### config.mk
export PLATFORM = asap7
export DESIGN_NAME = mem_port_arbiter_flat
export DESIGN_NICKNAME = d
export VERILOG_FILES = /design/src/rtl/mem_arb_pkg.sv /design/src/rtl/mem_port_arbiter_if.sv /design/src/rtl/mem_port_arbiter_rr_arb2.sv /design/src/rtl/mem_port_arbiter.sv /design/src/flat_wrapper.sv
export SDC_FILE = /design/constraint.sdc
export NUM_CORES = 1
export LEC_CHECK = 0
export BUFFER_PORTS_ARGS = -buffer_cell BUFx4_ASAP7_75t_R
export CORE_MARGIN = 1.5
export CORE_UTILIZATION = 54
export CORNER = BC
export DETAILED_ROUTE_END_ITERATION = 6
export PLACE_DENSITY = 0.89
export REMOVE_ABC_BUFFERS = 1
export SKIP_LAST_GASP = 1
export SLEW_MARGIN = 0
export SYNTH_ARGS = -nofsm -noshare
export SYNTH_HDL_FRONTEND = slang
export SYNTH_SLANG_ARGS = --single-unit
### constraint.sdc
# times in ps, capacitances in fF
create_clock -name clk -period 540 [get_ports clk]
set_input_delay 108 -clock clk [delete_from_list [all_inputs] [get_ports clk]]
set_output_delay 108 -clock clk [all_outputs]
set_load 3 [all_outputs]
### src/rtl/mem_arb_pkg.sv
// rtl/mem_arb_pkg.sv - shared state encoding and owner select codes for the memory port arbiter
package mem_arb_pkg;

    typedef enum logic [1:0] {
        IDLE   = 2'd0,
        ACCESS = 2'd1,
        DONE   = 2'd2
    } state_t;

    localparam logic [2:0] SEL_NONE = 3'd0;
    localparam logic [2:0] SEL_P1   = 3'd1;
    localparam logic [2:0] SEL_P2   = 3'd2;

    // Maps a one-hot grant to the datapath mux select code.
    function automatic logic [2:0] sel_of(input logic [1:0] gnt);
        if (gnt[1]) begin
            return SEL_P2;
        end else if (gnt[0]) begin
            return SEL_P1;
        end
        return SEL_NONE;
    endfunction

endpackage

### src/rtl/mem_port_arbiter_if.sv
// rtl/mem_port_arbiter_if.sv - requester, completion and memory bus signals of the memory port arbiter
interface mem_port_arbiter_if #(
    parameter int AW = 32,
    parameter int DW = 32
);
    logic          req1;
    logic          req2;
    logic          we1;
    logic          we2;
    logic [AW-1:0] addr1;
    logic [AW-1:0] addr2;
    logic [DW-1:0] wdata1;
    logic [DW-1:0] wdata2;
    logic          done1;
    logic          done2;
    logic [DW-1:0] rdata;
    logic          err;
    logic [2:0]    sel;
    logic          mem_en;
    logic          mem_we;
    logic [AW-1:0] mem_addr;
    logic [DW-1:0] mem_wdata;
    logic [DW-1:0] mem_rdata;
    logic          mem_ready;

    modport master (
        input  req1, req2, we1, we2, addr1, addr2, wdata1, wdata2, mem_rdata, mem_ready,
        output done1, done2, rdata, err, sel, mem_en, mem_we, mem_addr, mem_wdata
    );

    modport slave (
        output req1, req2, we1, we2, addr1, addr2, wdata1, wdata2, mem_rdata, mem_ready,
        input  done1, done2, rdata, err, sel, mem_en, mem_we, mem_addr, mem_wdata
    );
endinterface

### src/rtl/mem_port_arbiter_rr_arb2.sv
// rtl/mem_port_arbiter_rr_arb2.sv - combinational two-way round-robin pick with one-hot grant
module rr_arb2 (
    input  logic       req1,
    input  logic       req2,
    input  logic       last_p2,
    output logic [1:0] gnt
);
    // On a tie, the port that did not win last time gets the grant.
    always_comb begin
        gnt = 2'b00;
        if (req1 && (!req2 || last_p2)) begin
            gnt = 2'b01;
        end else if (req2) begin
            gnt = 2'b10;
        end
    end
endmodule

### src/rtl/mem_port_arbiter.sv
// rtl/mem_port_arbiter.sv - shares one memory port between fetch (port 1) and load/store (port 2)
// with round-robin grant, latched request, one-cycle done pulse and access timeout.
module mem_port_arbiter
    import mem_arb_pkg::*;
#(
    parameter int AW      = 32,
    parameter int DW      = 32,
    parameter int TIMEOUT = 16
) (
    input  logic clk,
    input  logic rst_n,
    mem_port_arbiter_if.master bus
);
    localparam int            CW       = (TIMEOUT > 1) ? $clog2(TIMEOUT) : 1;
    localparam logic [CW-1:0] CNT_LAST = (TIMEOUT > 0) ? CW'(TIMEOUT - 1) : '0;

    state_t        state;
    state_t        state_nxt;
    logic [1:0]    gnt;
    logic          last_p2;
    logic [2:0]    owner;
    logic          lat_we;
    logic [AW-1:0] lat_addr;
    logic [DW-1:0] lat_wdata;
    logic [DW-1:0] rdata_r;
    logic          err_r;
    logic [CW-1:0] cnt;
    logic          take_grant;
    logic          hit_ready;
    logic          hit_timeout;

    rr_arb2 u_rr (
        .req1    (bus.req1),
        .req2    (bus.req2),
        .last_p2 (last_p2),
        .gnt     (gnt)
    );

    always_ff @(posedge clk or negedge rst_n) begin
        if (!rst_n) begin
            state <= IDLE;
        end else begin
            state <= state_nxt;
        end
    end

    // mem_ready is tested before the timeout so a late completion is never flagged.
    always_comb begin
        state_nxt   = state;
        take_grant  = 1'b0;
        hit_ready   = 1'b0;
        hit_timeout = 1'b0;
        case (state)
            IDLE: begin
                if (gnt != 2'b00) begin
                    take_grant = 1'b1;
                    state_nxt  = ACCESS;
                end
            end
            ACCESS: begin
                if (bus.mem_ready) begin
                    hit_ready = 1'b1;
                    state_nxt = DONE;
                end else if ((TIMEOUT > 0) && (cnt == CNT_LAST)) begin
                    hit_timeout = 1'b1;
                    state_nxt   = DONE;
                end
            end
            DONE:    state_nxt = IDLE;
            default: state_nxt = IDLE;
        endcase
    end

    always_ff @(posedge clk or negedge rst_n) begin
        if (!rst_n) begin
            last_p2   <= 1'b1;
            owner     <= SEL_NONE;
            lat_we    <= 1'b0;
            lat_addr  <= '0;
            lat_wdata <= '0;
            rdata_r   <= '0;
            err_r     <= 1'b0;
            cnt       <= '0;
        end else begin
            if (take_grant) begin
                owner     <= sel_of(gnt);
                last_p2   <= gnt[1];
                lat_we    <= gnt[1] ? bus.we2    : bus.we1;
                lat_addr  <= gnt[1] ? bus.addr2  : bus.addr1;
                lat_wdata <= gnt[1] ? bus.wdata2 : bus.wdata1;
                cnt       <= '0;
            end else if (state == ACCESS) begin
                cnt <= cnt + 1'b1;
            end
            if (hit_ready) begin
                rdata_r <= bus.mem_rdata;
                err_r   <= 1'b0;
            end else if (hit_timeout) begin
                rdata_r <= '0;
                err_r   <= 1'b1;
            end
        end
    end

    // Outputs decode only state and latched registers; requester inputs never reach them directly.
    assign bus.sel       = (state == IDLE) ? SEL_NONE : owner;
    assign bus.mem_en    = (state == ACCESS);
    assign bus.mem_we    = (state == ACCESS) && lat_we;
    assign bus.mem_addr  = (state == ACCESS) ? lat_addr  : '0;
    assign bus.mem_wdata = (state == ACCESS) ? lat_wdata : '0;
    assign bus.done1     = (state == DONE) && (owner == SEL_P1);
    assign bus.done2     = (state == DONE) && (owner == SEL_P2);
    assign bus.rdata     = rdata_r;
    assign bus.err       = err_r;

endmodule

### src/flat_wrapper.sv
// flat-port wrapper written by rule: the top's interface ports become plain ports
module mem_port_arbiter_flat import mem_arb_pkg::*;
#(
    parameter int AW      = 32,
    parameter int DW      = 32,
    parameter int TIMEOUT = 16
)
  (clk, rst_n, bus_req1, bus_req2, bus_we1, bus_we2, bus_addr1, bus_addr2, bus_wdata1, bus_wdata2, bus_mem_rdata, bus_mem_ready, bus_done1, bus_done2, bus_rdata, bus_err, bus_sel, bus_mem_en, bus_mem_we, bus_mem_addr, bus_mem_wdata);
  mem_port_arbiter_if #(.AW(AW), .DW(DW)) bus_i ();
  input  logic clk;
  input  logic rst_n;
  input wire logic [$bits(bus_i.req1)-1:0] bus_req1;
  input wire logic [$bits(bus_i.req2)-1:0] bus_req2;
  input wire logic [$bits(bus_i.we1)-1:0] bus_we1;
  input wire logic [$bits(bus_i.we2)-1:0] bus_we2;
  input wire logic [$bits(bus_i.addr1)-1:0] bus_addr1;
  input wire logic [$bits(bus_i.addr2)-1:0] bus_addr2;
  input wire logic [$bits(bus_i.wdata1)-1:0] bus_wdata1;
  input wire logic [$bits(bus_i.wdata2)-1:0] bus_wdata2;
  input wire logic [$bits(bus_i.mem_rdata)-1:0] bus_mem_rdata;
  input wire logic [$bits(bus_i.mem_ready)-1:0] bus_mem_ready;
  output wire logic [$bits(bus_i.done1)-1:0] bus_done1;
  output wire logic [$bits(bus_i.done2)-1:0] bus_done2;
  output wire logic [$bits(bus_i.rdata)-1:0] bus_rdata;
  output wire logic [$bits(bus_i.err)-1:0] bus_err;
  output wire logic [$bits(bus_i.sel)-1:0] bus_sel;
  output wire logic [$bits(bus_i.mem_en)-1:0] bus_mem_en;
  output wire logic [$bits(bus_i.mem_we)-1:0] bus_mem_we;
  output wire logic [$bits(bus_i.mem_addr)-1:0] bus_mem_addr;
  output wire logic [$bits(bus_i.mem_wdata)-1:0] bus_mem_wdata;
  assign bus_i.req1 = bus_req1;
  assign bus_i.req2 = bus_req2;
  assign bus_i.we1 = bus_we1;
  assign bus_i.we2 = bus_we2;
  assign bus_i.addr1 = bus_addr1;
  assign bus_i.addr2 = bus_addr2;
  assign bus_i.wdata1 = bus_wdata1;
  assign bus_i.wdata2 = bus_wdata2;
  assign bus_i.mem_rdata = bus_mem_rdata;
  assign bus_i.mem_ready = bus_mem_ready;
  assign bus_done1 = bus_i.done1;
  assign bus_done2 = bus_i.done2;
  assign bus_rdata = bus_i.rdata;
  assign bus_err = bus_i.err;
  assign bus_sel = bus_i.sel;
  assign bus_mem_en = bus_i.mem_en;
  assign bus_mem_we = bus_i.mem_we;
  assign bus_mem_addr = bus_i.mem_addr;
  assign bus_mem_wdata = bus_i.mem_wdata;
  mem_port_arbiter #(.AW(AW), .DW(DW), .TIMEOUT(TIMEOUT)) u_core (.clk(clk), .rst_n(rst_n), .bus(bus_i));
endmodule
### After elaboration in Yosys (flattened, before gate mapping)

Index checks and enable logic that the tools add are counted.

| cells by class | value |
|---|---|
| $add $sub $neg | 1 |
| equal/unequal tests | 7 |
| mux-type cells | 31 |
| reductions and logical operators | 11 |

Operators with widths:

| operator | count |
|---|---|
| 32-bit two-way mux | 6 |
| 1-bit two-way mux | 13 |
| 3-bit two-way mux | 4 |
| 2-bit two-way mux | 5 |
| 4-bit two-way mux | 2 |
| 2-bit nonzero test | 3 |
| 4-bit by 1-bit adder with 4-bit output, second input constant | 1 |
| 4-bit equality test, second input constant | 1 |
| 1-bit logical AND | 4 |
| 2-bit case mux with 2 select lines | 1 |
| 3-bit by 1-bit equality test with 1-bit output, second input constant | 1 |
| 3-bit by 2-bit equality test with 1-bit output, second input constant | 1 |
| 3-bit by 2-bit != test with 1-bit output, second input constant | 1 |
| 2-bit by 1-bit equality test with 1-bit output, second input constant | 1 |
| 2-bit equality test, second input constant | 1 |
| 2-bit zero test | 1 |
| 2-bit by 1-bit != test with 1-bit output, second input constant | 1 |
| 2-bit AND reduction | 1 |
| 1-bit zero test | 1 |
| 1-bit logical OR | 1 |

| storage, ports and cells | value |
|---|---|
| register bits | 108 |
| logic and storage cells | 59 |

### Depth between registers and ports, before layout

Gate-level depths: netlist of run 1.

| logic depth | value |
|---|---|
| depth after elaboration | 9 |
| gate-level depth with buffers | 6 |

### Hierarchy

Synthesis of run 1 repeated with hierarchy kept, for this count alone.

| unflattened totals | value |
|---|---|
| cells, all modules | 637 |
| area, all modules | 91.898 µm² |

By module, submodules not included:

| module | instances | cells an instance | area an instance (µm²) |
|---|---|---|---|
| mem_port_arbiter | 1 | 634 | 91.621 |
| rr_arb2 | 1 | 3 | 0.277 |

### Least setup slack after synthesis of run 1

OpenSTA, ideal clock, no wires.

| timing | value |
|---|---|
| path kind | register to output |
| start point | register u_core.state[0] |
| end point | output bus_mem_addr[0] |
| arrival | 157.0 ps |
| setup slack | 275.0 ps |
| stages on the path, launching flop included | 6 |
| cell sequence | DFFASRHQNx1 INVx1 NAND2x1 BUFx2 BUFx2 NOR2x1 |

| between the ends | value |
|---|---|
| word-level cells in the longest chain between the ends | 2 |

RTL lines:

| item | RTL line | RTL |
|---|---|---|
| start, declared | mem_port_arbiter.sv:17 | `state_t state;` |
| start signal, assigned | mem_port_arbiter.sv:43 | `state <= state_nxt;` |
| 2-bit by 1-bit equality test with 1-bit output | mem_port_arbiter.sv:109 | `assign bus.mem_addr = (state == ACCESS) ? lat_addr : '0;` |
| 32-bit two-way mux | mem_port_arbiter.sv:109 |  |
| end, declared | flat_wrapper.sv:29 | `output wire logic [$bits(bus_i.mem_addr)-1:0] bus_mem_addr;` |

Every way passes these cells.

### Final worst setup path of run 1

| timing | value |
|---|---|
| start point | register u_core.state[0] |
| end point | output bus_mem_wdata[26] |

| between the ends | value |
|---|---|
| word-level cells in the longest chain between the ends | 2 |

RTL lines:

| item | RTL line | RTL |
|---|---|---|
| 2-bit by 1-bit equality test with 1-bit output | mem_port_arbiter.sv:110 | `assign bus.mem_wdata = (state == ACCESS) ? lat_wdata : '0;` |
| 32-bit two-way mux | mem_port_arbiter.sv:110 |  |
| end, declared | flat_wrapper.sv:30 | `output wire logic [$bits(bus_i.mem_wdata)-1:0] bus_mem_wdata;` |

Every way passes these cells.

==> results of run 1 <==
-- worst register-to-register path, delay by kind of cell, from the launching register on --
family | cells | stage delay, ps
AO/OA/AOI/OAI | 3 | 108
buffers and inverters | 1 | 67
flip-flops | 1 | 58
AND/OR/NAND/NOR | 1 | 27
-- per-stage QoR --
step / cells / setup TNS (ps) / total power (µW) / setup slack [ps]
after floorplan: 615 / -6398 / 1623 / -105.3
after global placement: 984 / 0 / 1710 / 214.9
after detailed placement: 984 / 0 / 1727 / 213.6
after CTS: 1000 / 0 / 1889 / 157.0
after global routing: 1000 / 0 / 1951 / 121.0
final: 1000 / 0 / 1890 / 132.6
-- per-layer routing --
layer  share of wire, %  vias up  global-route usage [%]
M1                    -     2487                       -
M2                   33     3687                   24.47
M3                   42      659                   19.56
M4                   17      147                   7.809
M5                  7.7        2                   5.725
M6                    0        2                       0
M7                    0        -                       0
-- final cells by class --
cell class | count | area share (%)
sequential | 107 | 34.26
multi-input combinational | 358 | 32.34
timing repair buffer | 279 | 24.17
tie | 108 | 3.990
tap | 90 | 2.217
inverter | 42 | 1.564
clock buffer | 13 | 1.244
clock inverter | 3 | 0.2094
-- cells by family (layout without fill, tap and decap cells) --
logic type,after synthesis,count (layout),synth area share [%]
and+or+nand+nor,184,184,19.07
AOI/OAI and AO/OA,174,174,26.05
DFF,107,107,47.87
other,2,108,0.1033
buffers and inverters,92,337,6.901
-- registers in the layout, summed over array words and instances (netlist names) --
signal / cells
u_core.lat_addr: 32
u_core.bus.rdata: 32
u_core.lat_wdata: 32
u_core.lat_we: 1
u_core.owner: 2
u_core.last_p2: 1
u_core.bus.err: 1
u_core.cnt: 4
u_core.state: 2
-- power by group --
group	internal (µW)	switching (µW)	total, µW
Combinational	495	569	1060
Clock	68.9	99.3	168
Sequential	517	141	658
Total	1080	809	1890
-- Yosys cell counts --
| library cell | count |
|---|---|
| AND2x2_ASAP7_75t_R | 3 |
| AND3x1_ASAP7_75t_R | 6 |
| AND4x1_ASAP7_75t_R | 2 |
| AO21x1_ASAP7_75t_R | 3 |
| AO32x1_ASAP7_75t_R | 32 |
| AOI21x1_ASAP7_75t_R | 66 |
| AOI22x1_ASAP7_75t_R | 65 |
| BUFx2_ASAP7_75t_R | 38 |
| BUFx3_ASAP7_75t_R | 9 |
| BUFx6f_ASAP7_75t_R | 3 |
| DFFASRHQNx1_ASAP7_75t_R | 107 |
| INVx1_ASAP7_75t_R | 41 |
| INVx2_ASAP7_75t_R | 1 |
| NAND2x1_ASAP7_75t_R | 68 |
| NOR2x1_ASAP7_75t_R | 101 |
| OA21x2_ASAP7_75t_R | 2 |
| OAI21x1_ASAP7_75t_R | 6 |
| OR2x2_ASAP7_75t_R | 1 |
| OR3x1_ASAP7_75t_R | 1 |
| OR3x2_ASAP7_75t_R | 1 |
| OR4x1_ASAP7_75t_R | 1 |
| TIEHIx1_ASAP7_75t_R | 1 |
| TIELOx1_ASAP7_75t_R | 1 |
-- worst max-delay path by stage --
stage	from	to	slack [ps]	cells past startpoint
global route	u_core.state[0]	bus_mem_wdata[26]	121	5
floorplan	bus_req1	u_core.cnt[1]	-105	2
CTS	u_core.state[0]	bus_mem_wdata[26]	157	5
global placement	u_core.state[0]	bus_mem_addr[2]	215	5
finish	u_core.state[0]	bus_mem_wdata[26]	133	5
detailed placement	u_core.state[0]	bus_mem_wdata[21]	214	5
==> results summary, run 1 <==
The number of post-CTS setup repair buffers is 0. Based on the critical path, the design can be clocked at up to roughly 2500 MHz. The width of the die came out at approximately 16 µm.

The kind of start point of the critical path is a flop. The global-route congestion overflow total came out at 0. The arrival time reported for the critical path endpoint is between 200 and 300 ps. The synthesized design spends more area on one cell type than any other, namely DFFASRHQNx1_ASAP7_75t_R. Setup repair after global routing left no endpoint under its margin. The final standard cell area without fillers came out at approximately 120 µm². The library cell used most frequently in the layout, excluding fill and tap cells, is BUFx4_ASAP7_75t_R. The routed length on M2 came out at between 700 and 800 µm. The setup path with the least slack is of type reg -> out. In this run the most critical hold path is launched from u_core.lat_wdata[9]. For this run, the detailed router's first-pass iteration total came to 4.

Summing every instance area after synthesis gives 84.72 µm². The internal reg-to-reg setup slack came out at 277 ps. The share of the Yosys chip area taken by registers is 47.87%. The count of distinct cell types in the synthesized netlist is 23.

The power density over cell area is around 16000 mW/mm². After detailed routing, the total wire length is about 2300 µm. Buffers inserted during clock tree synthesis total 9. In the final design database the tool counted 1072 nets.

By area the synthesized netlist is led by DFFASRHQNx1_ASAP7_75t_R, AOI22x1_ASAP7_75t_R, NOR2x1_ASAP7_75t_R. The number of inserted filler cells in the final layout is roughly 720. The largest net degree at the start of global routing is between 100 and 150. The post-synthesis instance total is roughly 560. The number of cells traversed by the worst hold path came out at 1. Counting flops and latches in the post-synthesis netlist gives 107.

The number of max-slew violations in the final report came out at 0. The number of max-cap violations is 0. Broken down by cell family, the worst path's largest delay share belongs to buffers and inverters. Headroom to the max-slew limit came out at between 10% and 20%. The transition time at the pin with the least slew margin came out at 257.7 ps.

The initial standard-cell utilization of the core is 55.90%. After clock tree synthesis, the repair step resized 0 gates. The number of failing hold endpoints at the final stage came out at 0.

In this run the critical register-to-register path is captured at u_core.lat_wdata[14]. The path class of the tightest hold or removal check is reg -> reg. Using the TritonRoute via totals, the vias-per-cell ratio works out to around 7. The area of combinational cells with multiple inputs came out at 38.29 µm². The floorplan step defined a die boundary enclosing roughly 240 µm².

For this design, the sink count on the clock tree is between 100 and 150. In this design, the stage delay of the slowest critical-path cell is approximately 53 ps. At the end of the flow the core is filled with cells to 78.11%. From bottom edge to top edge, the die measures 15.53 µm. The library cells used most frequently in the layout, excluding fill and tap cells, are BUFx4_ASAP7_75t_R, DFFASRHQNx1_ASAP7_75t_R, TIEHIx1_ASAP7_75t_R.

The critical path's slowest cell is DFFASRHQNx1_ASAP7_75t_R. The final critical delay including setup and external delays is 407.4 ps. On the final layout, the worst clock skew is between 3 and 4 ps. The number of diodes came out at 0. The signed area change from the synthesized netlist to the final layout came out at 39.74%. The worst hold path terminates at u_core.lat_wdata[9]. The placed standard-cell area is ~120 µm². The number of buffers and inverters on the critical path is 3. The H-tree level count is 3. The number of antenna-violating nets in the routed design is 0. The share of synthesized area in the top cell type comes to between 40% and 50%. The clock passes through at most 2 buffers.

In the global route stage, overall resource usage came out at 11.51%. The first global-routing pass estimated around 3600 µm of wire. The share of cells above drive strength 1 is around a third. The signal on the critical path passes through INVx1, NAND2x2, BUFx6f, NOR2x1, BUFx4. The combined flip-flop and latch cell area is ~41 µm². The synthesized area divided by synthesized cell count is roughly 0.15 µm².

The detail-routed net length per standard cell is 2.310 µm. The final worst-path cycle share came out at approximately 75%. The I/O pin count is roughly 270. Final hold analysis gives a worst-case slack of 39.80 ps. The root buffer cell is BUFx4_ASAP7_75t_R. The latest clock arrival within the worst-skew pair came out at 50 ps.

The detailed placer's ending HPWL came out at between 1500 and 2000 µm. The critical register-to-register path startpoint is u_core.state[1]. The number of warning messages in the yosys log came out at 1. The number of buffers added to fix hold violations after cts came out at 0. Buffers placed on the I/O ports in this run total around 270. The routed design uses ~400 µm of M4 wire. In this run the static leakage power is about 0.056 µW. The largest fanout of any net on the critical path came out at 42. The initial detailed-routing violation count came out at around 220. The count of cells along the worst register-to-register path is 5. The remaining design rule violation count came out at 0. Clock-pin slew was measured on the worst setup and hold paths at about 22 ps. The routed wire length on M3 came out at between 900 and 1000 µm.

The run finished with clean final reports. The element type at the critical path end is an output pin. The maximum VDD drop is around 0.0046 V. TritonCTS built the clock tree. The global placer's final weighted congestion came out at 0.5741. The detailed-route via count came out at 6984. The setup violation total in the final timing report came out at 0. The area of the core is approximately 150 µm².

For the worst setup path, the data required time is between 400 and 500 ps. The number of global-route vias before repair came to between 6000 and 7000. The number of placement rows came out at 45.
No activity file was read; power rests on OpenSTA's default activity.
==> inputs of run 2 (changes only) <==
- CORE_UTILIZATION: 54 -> 45
- PLACE_DENSITY: 0.89 -> 0.8
- clock period: 540 -> 338 ps (I/O delays scaled with it)
==> run 2 against run 1 <==
  * Utilization shrank 13 points
  * Critical endpoint is now bus_mem_wdata[24]
  * Via count shrank 2.7%
  * Worst setup slack worse by 100 ps
  * Die area is 16% higher
  * Largest power group unchanged
  * Largest cell class unchanged
  * Register-to-register slack got worse by 180 ps
==> results summary, run 2 (synthesis results as in run 1) <==
The area of the core came out at 184.4 µm² (was 151.6 µm²). Chain of cells forming the critical path: INVx1, NAND2x2, BUFx6f, NOR2x1, BUFx4 (unchanged). The initial detailed-routing violation count is 149 (was 216). The cell internal power dissipation is 1749 µW (was 1081 µW). The critical path's largest stage delay came out at 52 ps (was 53 ps).

The detail-routed net length per standard cell came out at 2.226 µm (was 2.310 µm). The CTS tree is done (unchanged). The chip height is 16.72 µm (was 15.53 µm). The endpoint of the worst register-to-register path is u_core.state[1] (was u_core.lat_wdata[14]). The most common cell after layout, fill and taps aside is BUFx4_ASAP7_75t_R (unchanged).

The placed standard-cell area came out at 117.6 µm² (was 116.7 µm²). The H-tree level count is 3 (unchanged). The kind of cell adding the most delay to the critical path is buffers and inverters (unchanged).

The internal reg-to-reg setup slack came to 100 ps (was 277 ps). The kind of start point of the critical path was a flop (unchanged). The remaining design rule violation count is 0 (unchanged).

The number of diodes is 0 (unchanged). The critical register-to-register path startpoint was u_core.state[0] (was u_core.state[1]). The number of max-cap violations came out at 0 (unchanged). The maximum clock frequency is 3224 MHz.

The net load switching power is 1279 µW (was 809.3 µW). The M2 routing resource usage after global routing came to 21.79% (was 24.47%). The number of buffers and inverters on the critical path is 3 (unchanged). The proportion of power drawn by the clock network came to 9.5% (was 8.9%). The critical path's slowest cell is DFFASRHQNx1_ASAP7_75t_R (unchanged). The final standard cell area without fillers is 119.5 µm² (was 118.4 µm²).

The worst hold slack is 30.02 ps (was 39.80 ps). The post-cts repair resize count is 0 (unchanged). The number of max-slew violations in the final report came out at 0 (unchanged). The number of clock sinks seen by CTS was 107 (unchanged). The critical path start-end classification is reg -> out (unchanged). The routing layer with the top usage in global route is M2 (unchanged). The endpoint of the worst setup timing path is bus_mem_wdata[24] (was bus_mem_wdata[26]). The initial standard-cell utilization of the core came to 45.94% (was 55.90%). The switching part of the total came out at 42.24% (was 42.82%).

The timing startpoint of the critical path is u_core.state[0] (unchanged). The number of iterations in the first detailed-routing pass came to 4 (unchanged). The number of post-CTS setup repair buffers is 0 (unchanged). The latest clock arrival within the worst-skew pair came to 49 ps (was 50 ps).

Highest-count cells in the layout ignoring fill and taps: BUFx4_ASAP7_75t_R, DFFASRHQNx1_ASAP7_75t_R, TIEHIx1_ASAP7_75t_R (unchanged). The clock-pin transition on the worst setup and hold timing paths is 24 ps (was 22 ps). The global placer's final weighted congestion was 0.5829 (was 0.5741). The largest net degree at the start of global routing came out at 63 (was 108). The M4 routing resource usage after global routing is 7.007% (was 7.809%). The transition time at the pin with the least slew margin is 138.0 ps (was 257.7 ps). The worst clock skew on the final layout came to 3.245 ps (was 3.385 ps).

The clock buffer count from CTS came out at 9 (unchanged). The path class of the lowest-slack min-delay path was in -> async (was reg -> reg). The tightest slew margin relative to the limit was 56.88% (was 19.46%). The maximum VDD drop is 0.006006 V (was 0.004636 V). The worst path uses about nine tenths of the clock period. The detailed placer's ending HPWL came to 1757 µm (was 1799 µm). The combinational group share of total power came out at 55.8% (was 56.3%).

The power density over cell area was 25340 mW/mm² (was 15970 mW/mm²). The required time at the worst-slack endpoint is 270 ps (was 432 ps). The root buffer cell is BUFx4_ASAP7_75t_R (unchanged). The number of input and output port buffers inserted is 269 (unchanged). Outcome: finished, final reports clean (unchanged). The die area is 279.6 µm² (was 241.0 µm²). The setup violation total in the final timing report was 0 (unchanged). The count of cells along the worst register-to-register path came out at 7 (was 5). The element type at the critical path end is an output pin (unchanged). The arrival time reported for the critical path endpoint is 243 ps (was 299 ps).

The sequential fraction of design power came out at 34.7% (was 34.8%). The total number of cells along the worst setup path is 5 (unchanged). The width of the die came out at 16.72 µm (was 15.53 µm).

The largest fanout of any net on the critical path came out at 26 (was 42). The leakage power of the design came out at 0.05637 µW (was 0.05560 µW). The overall global routing resource usage is 9.635% (was 11.51%). The wire length after detailed routing came out at 2259 µm (was 2310 µm).

Unrepaired setup endpoints after global routing: no (unchanged). The number of buffers added to fix hold violations after cts was 0 (unchanged). The global-route wire length before repair is 3467 µm (was 3571 µm). The fraction of M3 tracks used by global routing was 14.68% (was 19.56%). The smallest clock period supported by the final layout is computed as just over 300 ps.

The number of vias per cell after detailed routing is 6.696 (was 6.984). The I/O pin count came out at 271 (unchanged). The total number of nets in the final design is 1077 (was 1072). The number of buffers on the longest clock path was 2 (unchanged).

The number of placement rows is 50 (was 45). The number of antenna-violating nets in the routed design was 0 (unchanged). The number of global-route vias before repair came out at 6251 (was 6579). The global-route congestion overflow total is 0 (unchanged). The detailed-route via count is 6796 (was 6984). The share of cells above drive strength 1 is 33.77% (was 33.41%).

The signed area change from the synthesized netlist to the final layout is 41.06% (was 39.74%). The number of failing hold endpoints at the final stage is 0 (unchanged).
[run 2: cell types whose count changed in the layout (fill, tap and decap cells not counted)]
cell | before | now
INVx4_ASAP7_75t_R | 2 | 1
BUFx3_ASAP7_75t_R | 5 | 7
INVx5_ASAP7_75t_R | 0 | 1
BUFx8_ASAP7_75t_R | 1 | 3
BUFx2_ASAP7_75t_R | 2 | 1
BUFx6f_ASAP7_75t_R | 5 | 8
INVx3_ASAP7_75t_R | 1 | 0
[run 2: worst register-to-register path, delay by kind of cell (launching register included)]
| kind | cells | stage delay (ps) |
|---|---|---|
| buffers and inverters | 4 | 102 |
| DFF | 1 | 53 |
| and+or+nand+nor | 3 | 72 |
[run 2: final cells by class]
cell class | count | area (µm²)
multi-input cells | 358 | 38.29
clock inverters | 2 | 0.1895
flip-flops and latches | 107 | 40.56
clock buffers | 14 | 1.750
inverters | 42 | 1.852
repair buffers | 284 | 29.23
fillers | 962 | 64.92
tie cells | 108 | 4.724
well taps | 100 | 2.916
[run 2: worst min path at each step]
stage | startpoint | to | slack (ps)
3_5_place_dp | u_core.lat_wdata[21] | u_core.lat_wdata[21] | 40
2_1_floorplan | u_core.lat_addr[19] | u_core.lat_addr[19] | 39
4_1_cts | bus_addr2[21] | u_core.lat_addr[21] | 34
6_report | rst_n | u_core.bus.rdata[22] | 30
3_3_place_gp | u_core.lat_wdata[20] | u_core.lat_wdata[20] | 39
5_1_grt | bus_addr2[21] | u_core.lat_addr[21] | 32
[run 2: metrics by stage]
| step | util (%) | instances | setup TNS [ps] | setup slack [ps] | total power (µW) |
|---|---|---|---|---|---|
| after floorplan | - | 615 | -25135 | -266.9 | 2593 |
| after global placement | 63.75 | 999 | 0 | 87.04 | 2744 |
| after detailed placement | 63.75 | 999 | 0 | 86.40 | 2753 |
| after CTS | 64.80 | 1015 | 0 | 29.52 | 3036 |
| after global routing | 64.80 | 1015 | 0 | 18.82 | 3131 |
| final | 64.80 | 1015 | 0 | 27.84 | 3028 |
[run 2: layer usage]
| layer | wire (µm) | vias up |
|---|---|---|
| M7 | 0 | - |
| M6 | 0 | 0 |
| M5 | 181 | 0 |
| M4 | 394 | 133 |
| M3 | 883 | 569 |
| M2 | 800 | 3597 |
| M1 | - | 2497 |
[run 2: power groups by stage]
stage          sequential [µW]  clock, µW  combinational, µW
2_1_floorplan             1040          0               1560
3_3_place_gp              1070          0               1680
3_5_place_dp              1060          0               1690
4_1_cts                   1050        293               1690
5_1_grt                   1060        306               1760
6_report                  1050        289               1690
==> inputs of run 3 (changes only) <==
- CELL_PAD_IN_SITES_DETAIL_PLACEMENT: unset -> 0
- CELL_PAD_IN_SITES_GLOBAL_PLACEMENT: unset -> 1
- CORE_MARGIN: 1.5 -> 2.5
- CORE_UTILIZATION: 45 -> 35
- PLACE_DENSITY: 0.8 -> 0.81
==> run 3 against run 2 <==
  * Count of clock-buffer cells in the layout down 2
  * Sequential cell count is the same
  * Hold slack improved by 3.5 ps
  * Fmax decreased by 1.7%
  * Worst setup slack worse by 5.2 ps
  * First-iteration DRC count rose by 12%
  * Utilization decreased by 14 points
  * Non-clock buffer count grew 4
  * Clock skew rose by 0.61 ps
  * Total power is 0.28% higher
  * Design area increased by 0.44%
  * Critical endpoint is now bus_mem_wdata[29]
  * Largest cell class unchanged
  * Largest power group unchanged
==> results summary, run 3 (synthesis results as in run 1) <==
Outcome: finished, final reports clean (unchanged). The combined flip-flop and latch cell area came to 40.56 µm² (unchanged). The detailed-route via count is 6751 (was 6796). The path class of the lowest-slack min-delay path is in -> reg (was in -> async).

The transition time at the pin with the least slew margin came out at 127.3 ps (was 138.0 ps). The largest net degree at the start of global routing is 63 (unchanged). The leakage power of the design is 0.05649 µW (was 0.05637 µW). The share of cells above drive strength 1 is 34.06% (was 33.77%).

The global-route wire length before repair came out at 3935 µm (was 3467 µm). The CTS tree is done (unchanged). The final worst-path cycle share came out at 93.30% (was 91.76%). The worst hold slack came out at 33.49 ps (was 30.02 ps).

The number of max-slew violations in the final report is 0 (unchanged). The post-cts repair resize count is 0 (unchanged). The power density over cell area is 25300 mW/mm² (was 25340 mW/mm²). The maximum clock frequency came out at 3171 MHz (was 3224 MHz).

The width of the die came out at 20.56 µm (was 16.72 µm). The routed length on M2 is 990 µm (was 800 µm). The die area came out at 422.6 µm² (was 279.6 µm²).

The maximum VDD drop is 0.007117 V (was 0.006006 V). The element type at the critical path end is an output pin (unchanged). The number of inserted filler cells in the final layout was 1219 (was 962). The number of placement rows came to 56 (was 50). The overall global routing resource usage is 7.431% (was 9.635%).

The proportion of power drawn by the clock network came out at 9.2% (was 9.5%). The final instance count without filler cells came out at 1031 (was 1015). The switching part of the total came out at 42.82% (was 42.24%). The wire length after detailed routing is 2650 µm (was 2259 µm). The most common cell after layout, fill and taps aside is BUFx4_ASAP7_75t_R (unchanged).

The critical path's largest stage delay came to 53 ps (was 52 ps). The area of the core is 234.3 µm² (was 184.4 µm²). The combinational group share of total power was 56.2% (was 55.8%). The number of failing hold endpoints at the final stage is 0 (unchanged). The chip height is 20.56 µm (was 16.72 µm). Chain of cells forming the critical path: INVx1, NAND2x2, BUFx6f, NOR2x1, BUFx4 (unchanged). The sequential fraction of design power is 34.6% (was 34.7%). The initial detailed-routing violation count is 167 (was 149). The arrival time reported for the critical path endpoint was 248 ps (was 243 ps). The kind of start point of the critical path is a flop (unchanged). The clock buffer count from CTS is 9 (unchanged). The area of combinational cells with multiple inputs is 38.29 µm² (unchanged).

The required time at the worst-slack endpoint is 270 ps (about the same). The cell count after placement came out at 1015 (was 999). The number of input and output port buffers inserted came out at 269 (unchanged). The number of diodes was 0 (unchanged).

The clock-pin transition on the worst setup and hold timing paths is 26 ps (was 24 ps). The number of vias per cell after detailed routing came out at 6.548 (was 6.696). The number of buffers on the longest clock path is 2 (unchanged). The placed standard-cell area is 118.2 µm² (was 117.6 µm²). The H-tree level count is 3 (unchanged). The root buffer cell is BUFx4_ASAP7_75t_R (unchanged). The total number of nets in the final design is 1081 (was 1077). The number of global-route vias before repair is 6272 (was 6251). The cell internal power dissipation came to 1736 µW (was 1749 µW).

The number of buffers and inverters on the critical path is 3 (unchanged). The setup violation total in the final timing report is 0 (unchanged). The global placer's final weighted congestion came out at 0.5396 (was 0.5829). The number of post-CTS setup repair buffers came to 0 (unchanged). The number of buffers added to fix hold violations after cts is 0 (unchanged). Highest-count cells in the layout ignoring fill and taps: BUFx4_ASAP7_75t_R, DFFASRHQNx1_ASAP7_75t_R, TIEHIx1_ASAP7_75t_R (unchanged). The final standard cell area without fillers is 120.0 µm² (was 119.5 µm²). The number of iterations in the first detailed-routing pass is 4 (unchanged). The kind of cell adding the most delay to the critical path is buffers and inverters (unchanged). The signed area change from the synthesized netlist to the final layout is 41.68% (was 41.06%). The worst clock skew on the final layout is 3.860 ps (was 3.245 ps). The global-route congestion overflow total came out at 0 (unchanged). The I/O pin count came out at 271 (unchanged). Unrepaired setup endpoints after global routing: no (unchanged). The critical path start-end classification is reg -> out (unchanged).

The number of antenna-violating nets in the routed design is 0 (unchanged). The routed wire length on M3 came out at 923 µm (was 883 µm). The largest fanout of any net on the critical path came to 28 (was 26). The detail-routed net length per standard cell came out at 2.570 µm (was 2.226 µm). The number of clock sinks seen by CTS came out at 107 (unchanged).

The latest clock arrival within the worst-skew pair is 50 ps (was 49 ps). The remaining design rule violation count is 0 (unchanged). The final critical delay including setup and external delays came out at 315.4 ps (was 310.2 ps). The net load switching power came out at 1300 µW (was 1279 µW). The routed length on M4 came out at 538 µm (was 394 µm). The initial standard-cell utilization of the core came to 36.16% (was 45.94%). The critical path's slowest cell is DFFASRHQNx1_ASAP7_75t_R (unchanged). The detailed placer's ending HPWL is 2145 µm (was 1757 µm).

The tightest slew margin relative to the limit came to 60.22% (was 56.88%). The number of max-cap violations came out at 0 (unchanged).
## run 3: cell count changes in the layout (fill, tap and decap cells not counted)
cell	delta
BUFx6f_ASAP7_75t_R	-1
BUFx3_ASAP7_75t_R	+5
BUFx12_ASAP7_75t_R	+1
BUFx8_ASAP7_75t_R	-3
INVx4_ASAP7_75t_R	+2
## run 3: metal layers
layer | track usage (%) | part of all wire (%) | up-vias
M5 | 3.531 | 7.5 | 0
M6 | 0 | 0 | 0
M7 | 0 | 0 | -
M1 | - | - | 2505
M4 | 7.714 | 20 | 114
M3 | 10.35 | 35 | 477
M2 | 16.04 | 37 | 3655
## run 3: worst paths after layout
| check | from | endpoint | slack [ps] | cells past startpoint |
|---|---|---|---|---|
| worst max-delay path | u_core.state[0] | bus_mem_wdata[29] | 23 | 5 |
| worst min-delay path | bus_wdata2[5] | u_core.lat_wdata[5] | 33 | 3 |
| worst max register to register | u_core.state[0] | u_core.state[1] | 97 | 7 |
| worst min register to register | u_core.lat_wdata[12] | u_core.lat_wdata[12] | 40 | 1 |
| max in group asynchronous | rst_n | u_core.lat_addr[4] | 221 | 2 |
| min in group asynchronous | rst_n | u_core.bus.rdata[15] | 37 | 1 |
## run 3: area by class of cell
cell class                 count  share of cell area (%)
inverter                      42                   1.543
clock inverter                 4                  0.3037
clock buffer                  12                   1.215
sequential                   107                   33.79
timing repair buffer         288                   24.60
tap                          112                   2.721
multi-input combinational    358                   31.90
tie                          108                   3.935
## run 3: worst register-to-register path, delay by kind of cell (launching register included)
kind                   cells  stage delay (ps)
buffers and inverters      4              102
flip-flops                 1               53
AND/OR/NAND/NOR            3               76
## run 3: power by group through the flow
stage	Combinational, µW	Sequential [µW]	Clock (µW)
after floorplan	1560	1040	0
after global placement	1710	1070	0
after detailed placement	1720	1060	0
after CTS	1720	1050	285
after global routing	1790	1060	298
final	1710	1050	280
## run 3: metrics by stage
stage / setup slack (ps) / setup TNS, ps / total power (µW) / util, %
5_1_grt: 9.167 / 0 / 3155 / 51.23
4_1_cts: 19.54 / 0 / 3054 / 51.23
3_5_place_dp: 78.73 / 0 / 2781 / 50.45
6_report: 22.64 / 0 / 3037 / 51.23
2_1_floorplan: -266.9 / -25135 / 2593 / -
3_3_place_gp: 81.17 / 0 / 2776 / 50.45
